### src/rtl/microondas_pkg.sv
// Shared definitions for the microwave controller slice.
//   state_e : controller state, also driven out on the 2-bit state port
//   sel_e   : edit field chosen by the sel input
//   SEC_MAX : largest legal seconds value
package microondas_pkg;

  typedef enum logic [1:0] {
    ST_IDLE  = 2'd0,
    ST_RUN   = 2'd1,
    ST_PAUSE = 2'd2,
    ST_DONE  = 2'd3
  } state_e;

  typedef enum logic [1:0] {
    SEL_SEC_U = 2'd0,
    SEL_SEC_T = 2'd1,
    SEL_MIN_U = 2'd2,
    SEL_MIN_T = 2'd3
  } sel_e;

  localparam int unsigned SEC_MAX = 59;

endpackage

### src/rtl/microondas_ctrl_param_edge_detector.sv
// Registered rising-edge detector for one raw button.
//   clock  : system clock
//   reset  : synchronous, active-low
//   din    : raw button level
//   rising : one-cycle pulse, one cycle after din rises
module edge_detector (
  input  logic clock,
  input  logic reset,
  input  logic din,
  output logic rising
);

  logic prev_q;
  logic rise_q;

  always_ff @(posedge clock) begin
    if (!reset) begin
      prev_q <= 1'b0;
      rise_q <= 1'b0;
    end else begin
      prev_q <= din;
      rise_q <= din & ~prev_q;
    end
  end

  assign rising = rise_q;

endmodule

### src/rtl/microondas_ctrl_param.sv
// Microwave controller: time entry, power level, countdown with internal
// 1 Hz tick, door interlock, heater duty cycling, add-QUICK_SEC and a timed
// DONE/buzzer phase.
//   clock, reset        : clock and synchronous active-low reset
//   start/stop/pause    : raw buttons (edge detected internally)
//   plus/minus          : raw buttons, edit time or power level
//   door                : 1 = door open
//   sel, power_mode     : edit field select, power-adjust mode
//   min, sec, level     : programmed/remaining time and power level
//   heater, buzzer, done: magnetron enable, DONE buzzer, DONE entry pulse
//   state               : IDLE=0 RUN=1 PAUSE=2 DONE=3
module microondas_ctrl_param
  import microondas_pkg::*;
#(
  parameter int unsigned CLK_FREQ   = 100_000_000,
  parameter int unsigned MAX_MIN    = 99,
  parameter int unsigned NUM_LEVELS = 4,
  parameter int unsigned DONE_SECS  = 3,
  parameter int unsigned QUICK_SEC  = 30
) (
  input  logic                              clock,
  input  logic                              reset,
  input  logic                              start,
  input  logic                              stop,
  input  logic                              pause,
  input  logic                              plus,
  input  logic                              minus,
  input  logic                              door,
  input  logic [1:0]                        sel,
  input  logic                              power_mode,
  output logic [$clog2(MAX_MIN+1)-1:0]      min,
  output logic [5:0]                        sec,
  output logic [$clog2(NUM_LEVELS)-1:0]     level,
  output logic                              heater,
  output logic                              buzzer,
  output logic                              done,
  output logic [1:0]                        state
);

  localparam int unsigned MW = $clog2(MAX_MIN + 1);
  localparam int unsigned LW = $clog2(NUM_LEVELS);
  localparam int unsigned TW = (CLK_FREQ > 1) ? $clog2(CLK_FREQ) : 1;
  localparam int unsigned DW = $clog2(DONE_SECS + 1);

  localparam logic [TW-1:0] TICK_LAST  = TW'(CLK_FREQ - 1);
  localparam logic [LW-1:0] LVL_TOP    = LW'(NUM_LEVELS - 1);
  localparam logic [DW-1:0] DONE_LAST  = DW'(DONE_SECS - 1);
  localparam logic [31:0]   MAX_M      = 32'(MAX_MIN);
  localparam logic [31:0]   Q_MIN      = 32'(QUICK_SEC / 60);
  localparam logic [31:0]   Q_SEC      = 32'(QUICK_SEC % 60);

  logic start_p, stop_p, pause_p, plus_p, minus_p;

  edge_detector u_ed_start (.clock(clock), .reset(reset), .din(start), .rising(start_p));
  edge_detector u_ed_stop  (.clock(clock), .reset(reset), .din(stop),  .rising(stop_p));
  edge_detector u_ed_pause (.clock(clock), .reset(reset), .din(pause), .rising(pause_p));
  edge_detector u_ed_plus  (.clock(clock), .reset(reset), .din(plus),  .rising(plus_p));
  edge_detector u_ed_minus (.clock(clock), .reset(reset), .din(minus), .rising(minus_p));

  state_e          state_q, state_d;
  logic [MW-1:0]   min_q, min_d;
  logic [5:0]      sec_q, sec_d;
  logic [LW-1:0]   level_q, level_d;
  logic [TW-1:0]   tick_cnt_q, tick_cnt_d;
  logic [LW-1:0]   duty_q, duty_d;
  logic [DW-1:0]   dcnt_q, dcnt_d;
  logic            heater_q, done_q;
  logic            tick;

  // Candidate time values for every kind of update; the FSM picks one.
  logic [MW-1:0] edit_min, add_min, tick_min;
  logic [5:0]    edit_sec, add_sec, tick_sec;
  logic          tick_zero, field_min;
  logic [31:0]   min_w, sec_w, step_w, sec_sum, min_sum;

  always_comb begin
    min_w     = 32'(min_q);
    sec_w     = 32'(sec_q);
    field_min = (sel_e'(sel) == SEL_MIN_U) || (sel_e'(sel) == SEL_MIN_T);
    step_w    = ((sel_e'(sel) == SEL_SEC_T) || (sel_e'(sel) == SEL_MIN_T)) ? 32'd10 : 32'd1;
    edit_min  = min_q;
    edit_sec  = sec_q;
    if (plus_p) begin
      if (field_min) edit_min = MW'((min_w + step_w > MAX_M) ? MAX_M : min_w + step_w);
      else           edit_sec = 6'((sec_w + step_w > SEC_MAX) ? SEC_MAX : sec_w + step_w);
    end else if (minus_p) begin
      if (field_min) edit_min = MW'((min_w < step_w) ? 32'd0 : min_w - step_w);
      else           edit_sec = 6'((sec_w < step_w) ? 32'd0 : sec_w - step_w);
    end

    sec_sum = sec_w + Q_SEC;
    min_sum = min_w + Q_MIN;
    if (sec_sum >= 32'd60) begin
      sec_sum = sec_sum - 32'd60;
      min_sum = min_sum + 32'd1;
    end
    if (min_sum > MAX_M) begin
      add_min = MW'(MAX_M);
      add_sec = 6'(SEC_MAX);
    end else begin
      add_min = MW'(min_sum);
      add_sec = 6'(sec_sum);
    end

    if (sec_q != '0) begin
      tick_min = min_q;
      tick_sec = sec_q - 6'd1;
    end else begin
      tick_min = min_q - MW'(1);
      tick_sec = 6'(SEC_MAX);
    end
    tick_zero = (tick_min == '0) && (tick_sec == '0);
  end

  assign tick = ((state_q == ST_RUN) || (state_q == ST_DONE)) && (tick_cnt_q == TICK_LAST);

  always_ff @(posedge clock) begin
    if (!reset) begin
      state_q    <= ST_IDLE;
      min_q      <= '0;
      sec_q      <= '0;
      level_q    <= '0;
      tick_cnt_q <= '0;
      duty_q     <= '0;
      dcnt_q     <= '0;
      heater_q   <= 1'b0;
      done_q     <= 1'b0;
    end else begin
      state_q    <= state_d;
      min_q      <= min_d;
      sec_q      <= sec_d;
      level_q    <= level_d;
      tick_cnt_q <= tick_cnt_d;
      duty_q     <= duty_d;
      dcnt_q     <= dcnt_d;
      // Built from next-state values so heater switches with the state change.
      heater_q   <= (state_d == ST_RUN) && !door && (duty_d <= level_d);
      done_q     <= (state_d == ST_DONE) && (state_q != ST_DONE);
    end
  end

  always_comb begin
    state_d    = state_q;
    min_d      = min_q;
    sec_d      = sec_q;
    level_d    = level_q;
    tick_cnt_d = tick_cnt_q;
    duty_d     = duty_q;
    dcnt_d     = '0;
    if ((state_q == ST_RUN) || (state_q == ST_DONE))
      tick_cnt_d = tick ? '0 : tick_cnt_q + TW'(1);

    unique case (state_q)
      ST_IDLE: begin
        if (start_p && !door) begin
          state_d    = ST_RUN;
          tick_cnt_d = '0;
          duty_d     = '0;
          if ((min_q == '0) && (sec_q == '0)) begin
            min_d = MW'(Q_MIN);
            sec_d = 6'(Q_SEC);
          end
        end else if (power_mode) begin
          if (plus_p) begin
            if (level_q != LVL_TOP) level_d = level_q + LW'(1);
          end else if (minus_p) begin
            if (level_q != '0) level_d = level_q - LW'(1);
          end
        end else begin
          min_d = edit_min;
          sec_d = edit_sec;
        end
      end
      ST_RUN: begin
        if (stop_p) begin
          state_d = ST_IDLE;
          min_d   = '0;
          sec_d   = '0;
        end else if (pause_p || door) begin
          state_d = ST_PAUSE;
        end else if (plus_p) begin
          min_d = add_min;
          sec_d = add_sec;
        end else if (tick) begin
          min_d  = tick_min;
          sec_d  = tick_sec;
          duty_d = (duty_q == LVL_TOP) ? '0 : duty_q + LW'(1);
          if (tick_zero) state_d = ST_DONE;
        end
      end
      ST_PAUSE: begin
        if (stop_p) begin
          state_d = ST_IDLE;
          min_d   = '0;
          sec_d   = '0;
        end else if ((start_p || pause_p) && !door) begin
          state_d = ST_RUN;
        end
      end
      ST_DONE: begin
        min_d  = '0;
        sec_d  = '0;
        dcnt_d = dcnt_q;
        if (start_p || stop_p || pause_p || door) begin
          state_d = ST_IDLE;
          dcnt_d  = '0;
        end else if (tick) begin
          if (dcnt_q == DONE_LAST) begin
            state_d = ST_IDLE;
            dcnt_d  = '0;
          end else begin
            dcnt_d = dcnt_q + DW'(1);
          end
        end
      end
    endcase
  end

  always_comb begin
    state  = state_q;
    min    = min_q;
    sec    = sec_q;
    level  = level_q;
    heater = heater_q;
    done   = done_q;
    buzzer = (state_q == ST_DONE);
  end

endmodule

### config.mk
export PLATFORM = asap7
export DESIGN_NAME = microondas_ctrl_param
export DESIGN_NICKNAME = d
export VERILOG_FILES = /design/src/rtl/microondas_pkg.sv /design/src/rtl/microondas_ctrl_param_edge_detector.sv /design/src/rtl/microondas_ctrl_param.sv
export SDC_FILE = /design/constraint.sdc
export NUM_CORES = 1
export LEC_CHECK = 0
export BUFFER_PORTS_ARGS = -buffer_cell BUFx4_ASAP7_75t_R
export CAP_MARGIN = 10
export CORE_MARGIN = 2
export CORE_UTILIZATION = 40
export CORNER = BC
export CTS_BUF_LIST = BUFx8_ASAP7_75t_R
export DETAILED_ROUTE_END_ITERATION = 10
export MAX_ROUTING_LAYER = M5
export PLACE_DENSITY = 0.64
export SLEW_MARGIN = 20
export SYNTH_ARGS = -nofsm -noshare
export SYNTH_HDL_FRONTEND = slang
export SYNTH_SLANG_ARGS = --single-unit
### constraint.sdc
# times in ps, capacitances in fF
create_clock -name clock -period 280 [get_ports clock]
set_input_delay 42 -clock clock [delete_from_list [all_inputs] [get_ports clock]]
set_output_delay 42 -clock clock [all_outputs]
set_load 0.5 [all_outputs]
# Word-level counts from Yosys, hierarchy flattened
# Index checks and enable logic that the tools add are counted.
word_totals:
  out_inout_bits: 20
  reg_bits: 60
  elab_cells: 170
op_classes:
  n_eq_ne: 23
  n_addsub: 14
  n_reduce_logical: 27
  n_mux: 68
  n_lt_le_gt_ge: 7
  n_bitwise: 12
op_table:
  columns: ["cell", "n"]
  rows:
  - ["7-bit 2-to-1 mux", 16]
  - ["27-bit 2-to-1 mux", 4]
  - ["6-bit 2-to-1 mux", 17]
  - ["2-bit 2-to-1 mux", 25]
  - ["32-bit by 7-bit greater-than comparator with 1-bit output (second input constant)", 1]
  - ["7-bit case mux with 4 select lines", 1]
  - ["27-bit by 1-bit adder with 27-bit output (second input constant)", 1]
  - ["27-bit equality test (second input constant)", 1]
  - ["6-bit case mux with 4 select lines", 1]
  - ["4-bit != test (second input constant)", 4]
  - ["8-bit AND reduction", 2]
  - ["2-bit equality test (second input constant)", 7]
  - ["7-bit zero test", 2]
  - ["6-bit zero test", 2]
  - ["7-bit by 1-bit adder with 8-bit output (second input constant)", 1]
  - ["7-bit by 4-bit adder with 8-bit output", 1]
  - ["8-bit by 7-bit greater-than comparator with 1-bit output (second input constant)", 1]
  - ["1-bit logical AND", 8]
  - ["1-bit logical OR", 8]
  - ["8-bit 2-to-1 mux", 1]
  - ["4-bit by 2-bit != test with 1-bit output (second input constant)", 2]
  - ["2-bit case mux with 4 select lines", 1]
  - ["6-bit by 4-bit adder with 7-bit output", 1]
  - ["6-bit by 5-bit adder with 7-bit output (second input constant)", 1]
  - ["other kinds (26)", 42]

# Longest topological paths before layout
# Gate-level depths: netlist of run 1.
logic_depth:
  ltp_word: 13
  mapped_depth: 13
  ltp_nobuf: 11

# Modules after synthesis
# From an unflattened synthesis of run 1, not the netlist that was laid out.
unflattened:
  cells_unflattened: 520
  hier_area_um2: 62.271
by_module_without_submodules:
  columns: ["mod", "n_inst", "cells_per_inst", "seq_area_each_um2", "area_each_um2"]
  rows:
  - ["microondas_ctrl_param", 1, 495, 14.580, 58.189]
  - ["edge_detector", 5, 5, 0.583, 0.816]

# Worst setup path after synthesis of run 1
# Ideal clock, no wire load.
synth_path:
  kind: "input -> register"
  from: "input sel[0]"
  to: "register sec_q[1] (netlist: sec[1])"
  path_slack_ps: -19.9
  path_stages: 12
  required_ps: 264.7
  arrival_ps: 284.6
  setup_time_ps: 15.3
  cell_sequence: "BUFx2 INVx1 AO21x1 NOR2x1 FAx1 AO21x1 OR3x1 INVx1 AO221x1 OA21x2 OR3x1 AND3x1"
synth_via:
  elab_chain_len: 11
synth_lines:
  columns: ["element", "line_no", "text"]
  rows:
  - ["from (decl)", "microondas_ctrl_param.sv:29", "input logic [1:0] sel,"]
  - ["2-bit by 1-bit equality test with 1-bit output or 2-bit equality test (tied branches)", "microondas_ctrl_param.sv:80, microondas_ctrl_param.sv:79", null]
  - ["1-bit logical OR", "microondas_ctrl_param.sv:80", "step_w = ((sel_e'(sel) == SEL_SEC_T) || (sel_e'(sel) == SEL_MIN_T)) ? 32'd10 : 32'd1;"]
  - ["4-bit 2-to-1 mux", "microondas_ctrl_param.sv:80", null]
  - ["6-bit by 4-bit adder with 7-bit output, or another cell as far along", "microondas_ctrl_param.sv:85", "else edit_sec = 6'((sec_w + step_w > SEC_MAX) ? SEC_MAX : sec_w + step_w);"]
  - ["7-bit by 6-bit greater-than comparator with 1-bit output or 6-bit 2-to-1 mux (tied branches)", "microondas_ctrl_param.sv:85, microondas_ctrl_param.sv:88", null]
  - ["6-bit 2-to-1 mux, on equally long branches", "microondas_ctrl_param.sv:85, microondas_ctrl_param.sv:87", null]
  - ["6-bit 2-to-1 mux, on equally long branches", "microondas_ctrl_param.sv:84, microondas_ctrl_param.sv:86", null]
  - ["6-bit 2-to-1 mux", "microondas_ctrl_param.sv:83", "if (plus_p) begin"]
  - ["6-bit 2-to-1 mux", "microondas_ctrl_param.sv:163", "end else if (power_mode) begin"]
  - ["6-bit 2-to-1 mux", "microondas_ctrl_param.sv:155", "if (start_p && !door) begin"]
  - ["6-bit case mux with 4 select lines", "microondas_ctrl_param.sv:153", "unique case (state_q)"]
  - ["to (signal assigned)", "microondas_ctrl_param.sv:121", "sec_q <= '0;"]
  - ["to (signal assigned)", "microondas_ctrl_param.sv:131", "sec_q <= sec_d;"]
  - ["to (decl)", "microondas_ctrl_param.sv:62", "logic [5:0] sec_q, sec_d;"]
# Parallel ways exist; a longest one is shown, timed or not. The select of a mux whose other input is x is not followed.
# A chain may end at the register's enable or synchronous reset.

# Final worst setup path of run 1
layout_path:
  from: "register sec_q[2] (netlist: sec[2])"
  to: "register sec_q[4] (netlist: sec[4])"
layout_via:
  elab_chain_len: 9
layout_lines:
  columns: ["element", "line_no", "text"]
  rows:
  - ["6-bit by 5-bit adder with 7-bit output", "microondas_ctrl_param.sv:91", "sec_sum = sec_w + Q_SEC;"]
  - ["7-bit by 6-bit >= comparator with 1-bit output", "microondas_ctrl_param.sv:93", "if (sec_sum >= 32'd60) begin"]
  - ["8-bit 2-to-1 mux", "microondas_ctrl_param.sv:93", null]
  - ["32-bit by 7-bit greater-than comparator with 1-bit output", "microondas_ctrl_param.sv:97", "if (min_sum > MAX_M) begin"]
  - ["6-bit 2-to-1 mux", "microondas_ctrl_param.sv:97", null]
  - ["6-bit 2-to-1 mux", "microondas_ctrl_param.sv:181", "end else if (plus_p) begin"]
  - ["6-bit 2-to-1 mux", "microondas_ctrl_param.sv:179", "end else if (pause_p || door) begin"]
  - ["6-bit 2-to-1 mux", "microondas_ctrl_param.sv:175", "if (stop_p) begin"]
  - ["6-bit case mux with 4 select lines", "microondas_ctrl_param.sv:153", null]
# Parallel ways exist; a longest one is shown, timed or not. The select of a mux whose other input is x is not followed.

==> results of run 1 <==
## per-layer routing
metal	vias to the layer above	track usage (%)	wire, um
M5	0	1.54	29
M1	1969	-	-
M3	253	12.9	732
M6	0	-	0
M2	2711	13.2	532
M4	28	1.79	105
M7	-	-	0
## flip-flops by register name (all words and copies together), names as in the netlist, 2 cells and up
signal and count:
dcnt_q 2, duty_q 2, level 2, min 7, sec 6, state 2
tick_cnt_q 27
## how the worst max path moves through the flow
stage	startpoint	end	slack (ps)	depth (start not counted)
after global placement	sel[0]	sec[1]	-0.2	12
final	sec[2]	sec[4]	20	9
after CTS	sec[1]	sec[4]	22	10
after detailed placement	sel[0]	sec[1]	-5	12
after global routing	sec[1]	sec[4]	12	10
after floorplan	sel[0]	sec[1]	-0.8	12
## cell families after synthesis
family          count (synthesis)  synth area share, %
simple gates                  242                 34.9
compound gates                127                 22.9
buf+inv                        79                 7.40
flops                          60                 27.4
xor+xnor                       23                 5.78
fa+ha+maj                       6                 1.69
## placed cells by master, fill, tap and decap left out, types with 2 or more instances in the layout
| cell type | n |
|---|---|
| AO221x1 | 8 |
| NAND2x1 | 43 |
| OR4x2 | 2 |
| XOR2x2 | 7 |
| OR2x2 | 9 |
| OR3x1 | 38 |
| AO32x1 | 3 |
| OAI21x1 | 17 |
| MAJx2 | 2 |
| BUFx6f | 4 |
| INVx1 | 40 |
| OR4x1 | 11 |
| AND3x1 | 52 |
| NOR2x1 | 19 |
| OA21x2 | 20 |
| AND4x1 | 11 |
| INVx4 | 4 |
| NOR3x1 | 3 |
| AND2x2 | 39 |
| AOI221x1 | 5 |
| AO21x1 | 35 |
| XNOR2x2 | 16 |
| BUFx4 | 30 |
| AOI21x1 | 9 |
| AOI211x1 | 4 |
| AND5x1 | 6 |
| DFFHQNx1 | 60 |
| OR5x1 | 2 |
| OR2x4 | 2 |
| OR3x2 | 2 |
| BUFx3 | 32 |
| AOI22x1 | 3 |
| OAI22x1 | 2 |
| OA211x2 | 19 |
| FAx1 | 4 |
| BUFx8 | 10 |
## worst max-delay path, cell delays in order, from the launching register on
cell,delay [ps]
DFFHQNx1,55
NOR2x1,20
FAx1,57
AO21x1,26
OR3x1,21
INVx1,6
AO221x1,20
OA21x2,18
NOR2x1,8
AOI221x1,13
## layout make-up
class | count | area, um^2 | area share (%)
clock inverters | 6 | 0.773 | 1.06
clock buffers | 10 | 1.75 | 2.41
inverters | 42 | 1.88 | 2.59
flip-flops and latches | 60 | 17.5 | 24.1
repair buffers | 66 | 6.44 | 8.87
well taps | 92 | 2.68 | 3.69
multi-input cells | 398 | 41.6 | 57.3
## report_power, final
part | total [mW] | leakage, nW | internal [mW] | switching (mW)
Sequential | 0.358 | 9.82 | 0.341 | 0.0162
Clock | 0.326 | 1.96 | 0.175 | 0.151
Combinational | 0.408 | 37.9 | 0.216 | 0.192
==> reports/results.tsv, run 1 <==
metric	value	unit
hold_end	u_ed_pause.rising	
grt_pass1_wl	2270	um
r2r_cells	9	
syn_avg_cell_area	0.119	um^2
grt_usage	7.95	%
synthTopCellsByArea	DFFHQNx1 27%, AND3x1 7.1%, NAND2x1 5.9%, AND2x2 5.3%, OR3x1 5.2%	
antenna_left	0	
netlist_area	63.9	um^2
yosysMostFrequentCell	DFFHQNx1	
cp_max_fo	6	
chipWidth	16.6	um
synthCells	537	
grt_max_degree	33	
yosys.area.top_type	DFFHQNx1	
ys_seq_area_share	27.4	%
yosysUniqueCellTypes	40	
post-cts-setup-buffer-count	0	
tns	0	ps
ctsHtreeMaxLevel	3	
utilization	46.5	%
drt_pre_antenna_iters	3	
ir_worst_vdd	3.35	mV
vias	4961	
ys_ff_latch	60	
power	1.09	mW
min_from	pause	
slew_violations	0	
start_util	40.9	%
vias_per_cell	7.36	
relSlewSlack	70.9	%
yosysTopAreaCellShare	27.4	%
cts_tree	done	
drt_iter0_markers	168	
core-area	156	um^2
leakagePower	49.7	nW
period_minus_slack	260	ps
clock_sinks	60	
clock_path_buffers	2	
nFillCells	772	
num_antenna_cells	0	
max_freq	3850	MHz
cts_buffers	9	
drive_gt1_share	35.4	%
hold_violations	0	
tightest_slew	93.2	ps
port_buffers	30	
rsz0062_at_grt	false	
synthArstFlopShare	0	%
cts_resized	0	
path_clk_slew	12	ps
p_per_area	15000	nW/um^2
critPathLaunchType	flop	
holdBufCountCts	0	
dieHeight	16.6	um
r2r_start	sec[2]	
fin_crit_sh	92.9	%
insertion_delay	42	ps
cts_root_buf	BUFx8	
gp_congestion	0.624	
synthFlopType	DFFHQNx1	
overflow	0	
synth_commonest_cells	60 x DFFHQNx1, 52 x AND3x1, 43 x NAND2x1	
dp_slack	-5.08	ps
fp-row-count	46	
wl_per_cell	2.08	um
r2r_end	sec[4]	
final_nets	592	
outcome	completed	
yosys_warnings	1	
holdWs	17.4	ps
endpoint_kind	flop	
io_pins	31	
dp_hpwl	1060	um
grt_pass1_vias	4605	
worst_slack	20.0	ps
die_area	277	um^2
path_class	flop to flop	
hold_depth	2	
drc	0	
finalNonFillerCells	674	
r2r_slack	20	ps
cap_violations	0	
hold_path_class	input pin to flop	
syn_nets	552	
crit_required	307	ps
placed_cell_area	70.1	um^2
cp.arrival	287	ps
fin_skew	3.52	ps
finalSetupViolations	0	
drt_wl_total	1400	um
area_growth	13.8	%
dp.cells	658	
stdcell_area	72.7	um^2
Power figures use the tool's default switching activity.
==> run 2: changes to the inputs <==
==> constraint.sdc (replaced) <==
# times in ps, capacitances in fF
create_clock -name clock -period 280 [get_ports clock]
set_input_delay 70 -clock clock [delete_from_list [all_inputs] [get_ports clock]]
set_output_delay 70 -clock clock [all_outputs]
set_load 0.5 [all_outputs]
==> reports/results.tsv, run 2 (synthesized netlist as in run 1, its figures left out) <==
metric	value	unit	change
outcome	completed		
drt_pre_antenna_iters	4		+1
rsz0062_at_grt	false		
largest_register	tick_cnt_q		
r2r_start	tick_cnt_q[3]		
cap_violations	0		unchanged
finalNonFillerCells	674		unchanged
slowest_stage	FAx1		
gp_congestion	0.611		-2.1%
wl_per_cell	2.08	um	+0.29%
num_antenna_cells	0		unchanged
dr_wl_m3	719	um	-1.8%
fin_crit_sh	94.3	%	+1.4 points
min_from	u_ed_pause.prev_q		
fp-row-count	46		unchanged
dp_hpwl	1070	um	+0.97%
drc	0		unchanged
antenna_left	0		unchanged
overflow	0		unchanged
crit_required	319	ps	+12 ps
period_minus_slack	264	ps	+4.05 ps
power	1.08	mW	-1.2%
hold_path_class	flop to flop		
grt_max_degree	33		unchanged
crit_chain	BUFx4 -> INVx8 -> AND2x2 -> OR3x1 -> FAx1 -> OR3x1 -> AOI22x1 -> NOR3x1 -> OR4x1 -> OA211x2		
max_freq	3790	MHz	-1.5%
dp_slack	-30.5	ps	-25.4 ps
stdcell_area	72.5	um^2	-0.24%
start_util	40.9	%	unchanged
holdBufCountCts	0		unchanged
dp.cells	658		unchanged
cts_resized	0		unchanged
cp_max_fo	6		unchanged
cts_tree	done		
routed.top_layer	M5		
fin_skew	2.82	ps	-0.698 ps
cp.arrival	303	ps	+16 ps
ctsHtreeMaxLevel	3		unchanged
drt_iter0_markers	75		-55%
io_pins	31		unchanged
final_cell_mix	60 x DFFHQNx1, 52 x AND3x1, 43 x NAND2x1, 40 x INVx1, 39 x AND2x2		
tightest_slew	93.2	ps	-0.0109 ps
relSlewSlack	70.9	%	about the same
leakagePower	49.8	nW	+0.28%
crit_family	simple AND/OR/NAND/NOR gates		
crit_buf_inv	2		+1
ir_worst_vdd	2.92	mV	-13%
core-area	156	um^2	unchanged
vias	4954		-0.14%
m2_length	531	um	-0.19%
grt_usage	7.95	%	+0.0085 points
drt_wl_total	1400	um	+0.29%
cp_common_cell	OR3x1		
endpoint_kind	flop		
final_nets	592		unchanged
largest_reg_flops	27		unchanged
wl_m4	116	um	+10%
post-cts-setup-buffer-count	0		unchanged
final_common_cell	DFFHQNx1		
hold_violations	0		unchanged
area_growth	13.5	%	
critPathLaunchType	input pin		
crit_path_start	sel[0]		
slew_violations	0		unchanged
insertion_delay	41	ps	about the same
cts_root_buf	BUFx8		
clock_path_buffers	2		unchanged
clock_sinks	60		unchanged
p_per_area	14900	nW/um^2	-0.94%
drive_gt1_share	35.4	%	unchanged
path_class	input pin to flop		
finalSetupViolations	0		unchanged
worst_slack	15.9	ps	-4.05 ps
path_clk_slew	12	ps	about the same
cts_buffers	9		unchanged
vias_per_cell	7.35		-0.14%
dieHeight	16.6	um	unchanged
port_buffers	30		unchanged
chipWidth	16.6	um	unchanged
grt_pass1_wl	2240	um	-1.3%
grt_pass1_vias	4565		-0.87%
placed_cell_area	70.3	um^2	+0.19%
cpPeakStageDelay	58	ps	about the same
die_area	277	um^2	unchanged
==> run 2: cell types whose count changed in the layout (fill, tap and decap cells not counted), sizes merged <==
cell     delta
CKINVDC     -1
INV         +1
==> run 2: cell type report <==
type / count / area, um^2
Tap cell: 92 / 2.68
Fill cell: 814 / 83.8
Inverter: 42 / 1.95
Clock inverter: 6 / 0.467
Clock buffer: 10 / 1.75
Timing Repair Buffer: 66 / 6.50
Multi-Input combinational cell: 398 / 41.6
Sequential cell: 60 / 17.5
==> run 2: worst paths after layout <==
check                                          to  slack (ps)  cells past startpoint
worst min-delay path            u_ed_pause.rising          33                      1
worst max register to register     tick_cnt_q[25]          17                      7
worst max-delay path                       min[0]          16                     10
worst min register to register  u_ed_pause.rising          33                      1
==> run 2: power by group <==
part,internal (mW),switching (mW)
Sequential,0.342,0.0176
Combinational,0.215,0.190
Clock,0.172,0.143
==> run 2: metal layers <==
metal	global-route usage, %	vias up
M1	-	1969
M7	-	-
M6	-	0
M2	13.2	2684
M3	12.6	268
M5	1.67	0
M4	2.11	33
==> run 2: through the flow <==
| step | hold WS, ps | util (%) | setup TNS, ps |
|---|---|---|---|
| detailed placement | 32.4 | 45.0 | -213 |
| global placement | 32.3 | 45.0 | -193 |
| floorplan | 31.9 | - | -49.3 |
| finish | 32.7 | 46.4 | 0 |
| CTS | 32.8 | 46.4 | 0 |
| global route | 34.0 | 46.4 | 0 |
==> run 3: changes to the inputs <==
- ABC_AREA: unset -> 1
==> reports/results.tsv, run 3 <==
metric	value	unit	change
cp.arrival	305	ps	+2 ps
synthArstFlopShare	0	%	unchanged
finalSetupViolations	0		unchanged
clock_path_buffers	2		unchanged
path_clk_slew	12	ps	about the same
placed_cell_area	77.6	um^2	+10%
cap_violations	0		unchanged
yosys.area.top_type	DFFHQNx1		
gr-usage-m2	14.1	%	+0.96 points
cts_buffers	9		unchanged
ir_worst_vdd	3.22	mV	+10%
power	1.19	mW	+11%
drt_iter0_markers	135		+80%
yosys_warnings	1		unchanged
dieHeight	17.1	um	+2.9%
drive_gt1_share	35.9	%	+0.48 points
cts_tree	done		
syn_avg_cell_area	0.117	um^2	-1.8%
synthFlopType	DFFHQNx1		
yosysUniqueCellTypes	45		+13%
drc	0		unchanged
netlist_area	68.9	um^2	+7.9%
hold_violations	0		unchanged
relSlewSlack	77.6	%	+6.7 points
grt_pass1_wl	2380	um	+6.0%
wl_m4	128	um	+10%
io_pins	31		unchanged
gp_congestion	0.590		-3.4%
crit_required	311	ps	-8 ps
vias_per_cell	6.71		-8.7%
vias	5225		+5.5%
fin_skew	3.19	ps	+0.367 ps
period_minus_slack	274	ps	+9.82 ps
cts_root_buf	BUFx8		
tightest_slew	71.7	ps	-21.5 ps
utilization	48.0	%	+1.6 points
endpoint_kind	flop		
largest_reg_flops	27		unchanged
core-area	169	um^2	+8.4%
grt_max_degree	24		-27%
start_util	40.7	%	-0.18 points
synthCells	590		+9.9%
yosysTopAreaCellShare	25.4	%	-2.0 points
grt_usage	7.97	%	+0.020 points
m2_length	579	um	+9.0%
insertion_delay	42	ps	about the same
outcome	completed		
ctsHtreeMaxLevel	3		unchanged
die_area	293	um^2	+6.0%
clock_sinks	60		unchanged
hold_path_class	flop to flop		
num_antenna_cells	0		unchanged
synthTopCellsByArea	DFFHQNx1 25%, NOR2x1 8.0%, OAI21x1 6.8%, AND3x1 6.3%, XOR2x2 6.3%		
port_buffers	30		unchanged
cp_max_fo	4		-2
ys_seq_area_share	25.4	%	-2.0 points
drt_pre_antenna_iters	3		-1
syn_nets	605		+9.6%
dr_wl_m3	732	um	+1.8%
grt_busiest_layer	M2		
p_per_area	14700	nW/um^2	-1.4%
antenna_left	0		unchanged
largest_register	tick_cnt_q		
max_freq	3650	MHz	-3.6%
ys_ff_latch	60		unchanged
fp-row-count	48		+4.3%
m4_usage	1.52	%	-0.59 points
stdcell_area	81.3	um^2	+12%
critPathLaunchType	flop		
chipWidth	17.1	um	+2.9%
use_m3	12.2	%	-0.43 points
final_common_cell	INVx1		
final_nets	693		+17%
slew_violations	0		unchanged
drt_wl_total	1480	um	+5.5%
rsz0062_at_grt	true		
leakagePower	55.8	nW	+12%
synth_commonest_cells	77 x INVx1, 63 x NOR2x1, 60 x DFFHQNx1		
final_cell_mix	75 x INVx1, 69 x BUFx3, 63 x NOR2x1, 58 x DFFHQNx1, 50 x AND3x1		
dp_hpwl	1200	um	+12%
path_class	flop to flop		
yosysMostFrequentCell	INVx1		
fin_crit_sh	97.8	%	+3.5 points
overflow	0		unchanged
grt_pass1_vias	4893		+7.2%
wl_per_cell	1.90	um	-8.7%
area_growth	18.0	%	
tns	0	ps	unchanged
-- run 3: timing repair --
action	in CTS	in global routing
setup buffers	0	16
hold buffers	0	0
setup endpoints to repair	0	12
gates resized for setup	0	4
-- run 3: cells by family (layout without fill, tap and decap cells) --
kind of cell             after synthesis  count (layout)  share of synthesized area [%]
buffers and inverters                110             203                           8.99
AND/OR/NAND/NOR                      240             240                           34.1
adder cells (fa/ha/maj)                4               4                           1.18
flip-flops                            60              60                           25.4
AO/OA/AOI/OAI                        145             145                           23.1
XOR/XNOR                              31              31                           7.24
-- run 3: routing by layer --
layer,share of wire [%],vias up
M1,-,2095
M2,39,2862
M3,49,229
M4,8.6,39
M5,2.7,0
M6,0,0
M7,0,-
-- run 3: power breakdown --
part,switching (mW),total (mW),leakage (nW),internal (mW)
combinational,0.268,0.521,44.0,0.254
sequential,0.0156,0.357,9.91,0.341
clock,0.143,0.315,1.85,0.172
total,0.427,1.19,55.8,0.766
-- run 3: critical path, stage by stage, from the launching register on --
cell and delay (ps):
DFFHQNx2 51, BUFx3 18, NAND2x1 13, NOR2x1 21, AOI21x1 18, AOI21x1 16, BUFx3 18, OAI21x1 10
NAND2x1 12, NAND2x1 13, OAI21x1 15, AND2x4 20, NOR2x1 13, NOR2x1 13, AOI21x1 10
-- run 3: path summary, 6_finish.rpt --
check                           slack [ps]              start                 to  cells after the start
worst max-delay path                     6             sec[2]             min[1]                     14
worst min-delay path                    33  u_ed_minus.prev_q  u_ed_minus.rising                      1
worst max register to register           6             sec[2]             min[1]                     14
worst min register to register          33  u_ed_minus.prev_q  u_ed_minus.rising                      1
-- run 3: metrics by stage --
stage               hold WS, ps  instances  worst slack (ps)
finish                     32.7        779              6.09
global route               33.8        779             -6.18
CTS                        33.0        763              2.69
floorplan                  31.9        590             -21.7
detailed placement         32.8        747             -21.8
global placement           32.3        747             -18.9
-- run 3: cell type report --
cell class / instances / area, um^2
Timing Repair Buffer: 99 / 9.10
Fill cell: 882 / 88.0
Sequential cell: 60 / 17.5
Inverter: 88 / 4.23
Multi-Input combinational cell: 420 / 45.4
Clock inverter: 6 / 0.467
Tap cell: 96 / 2.80
Clock buffer: 10 / 1.75
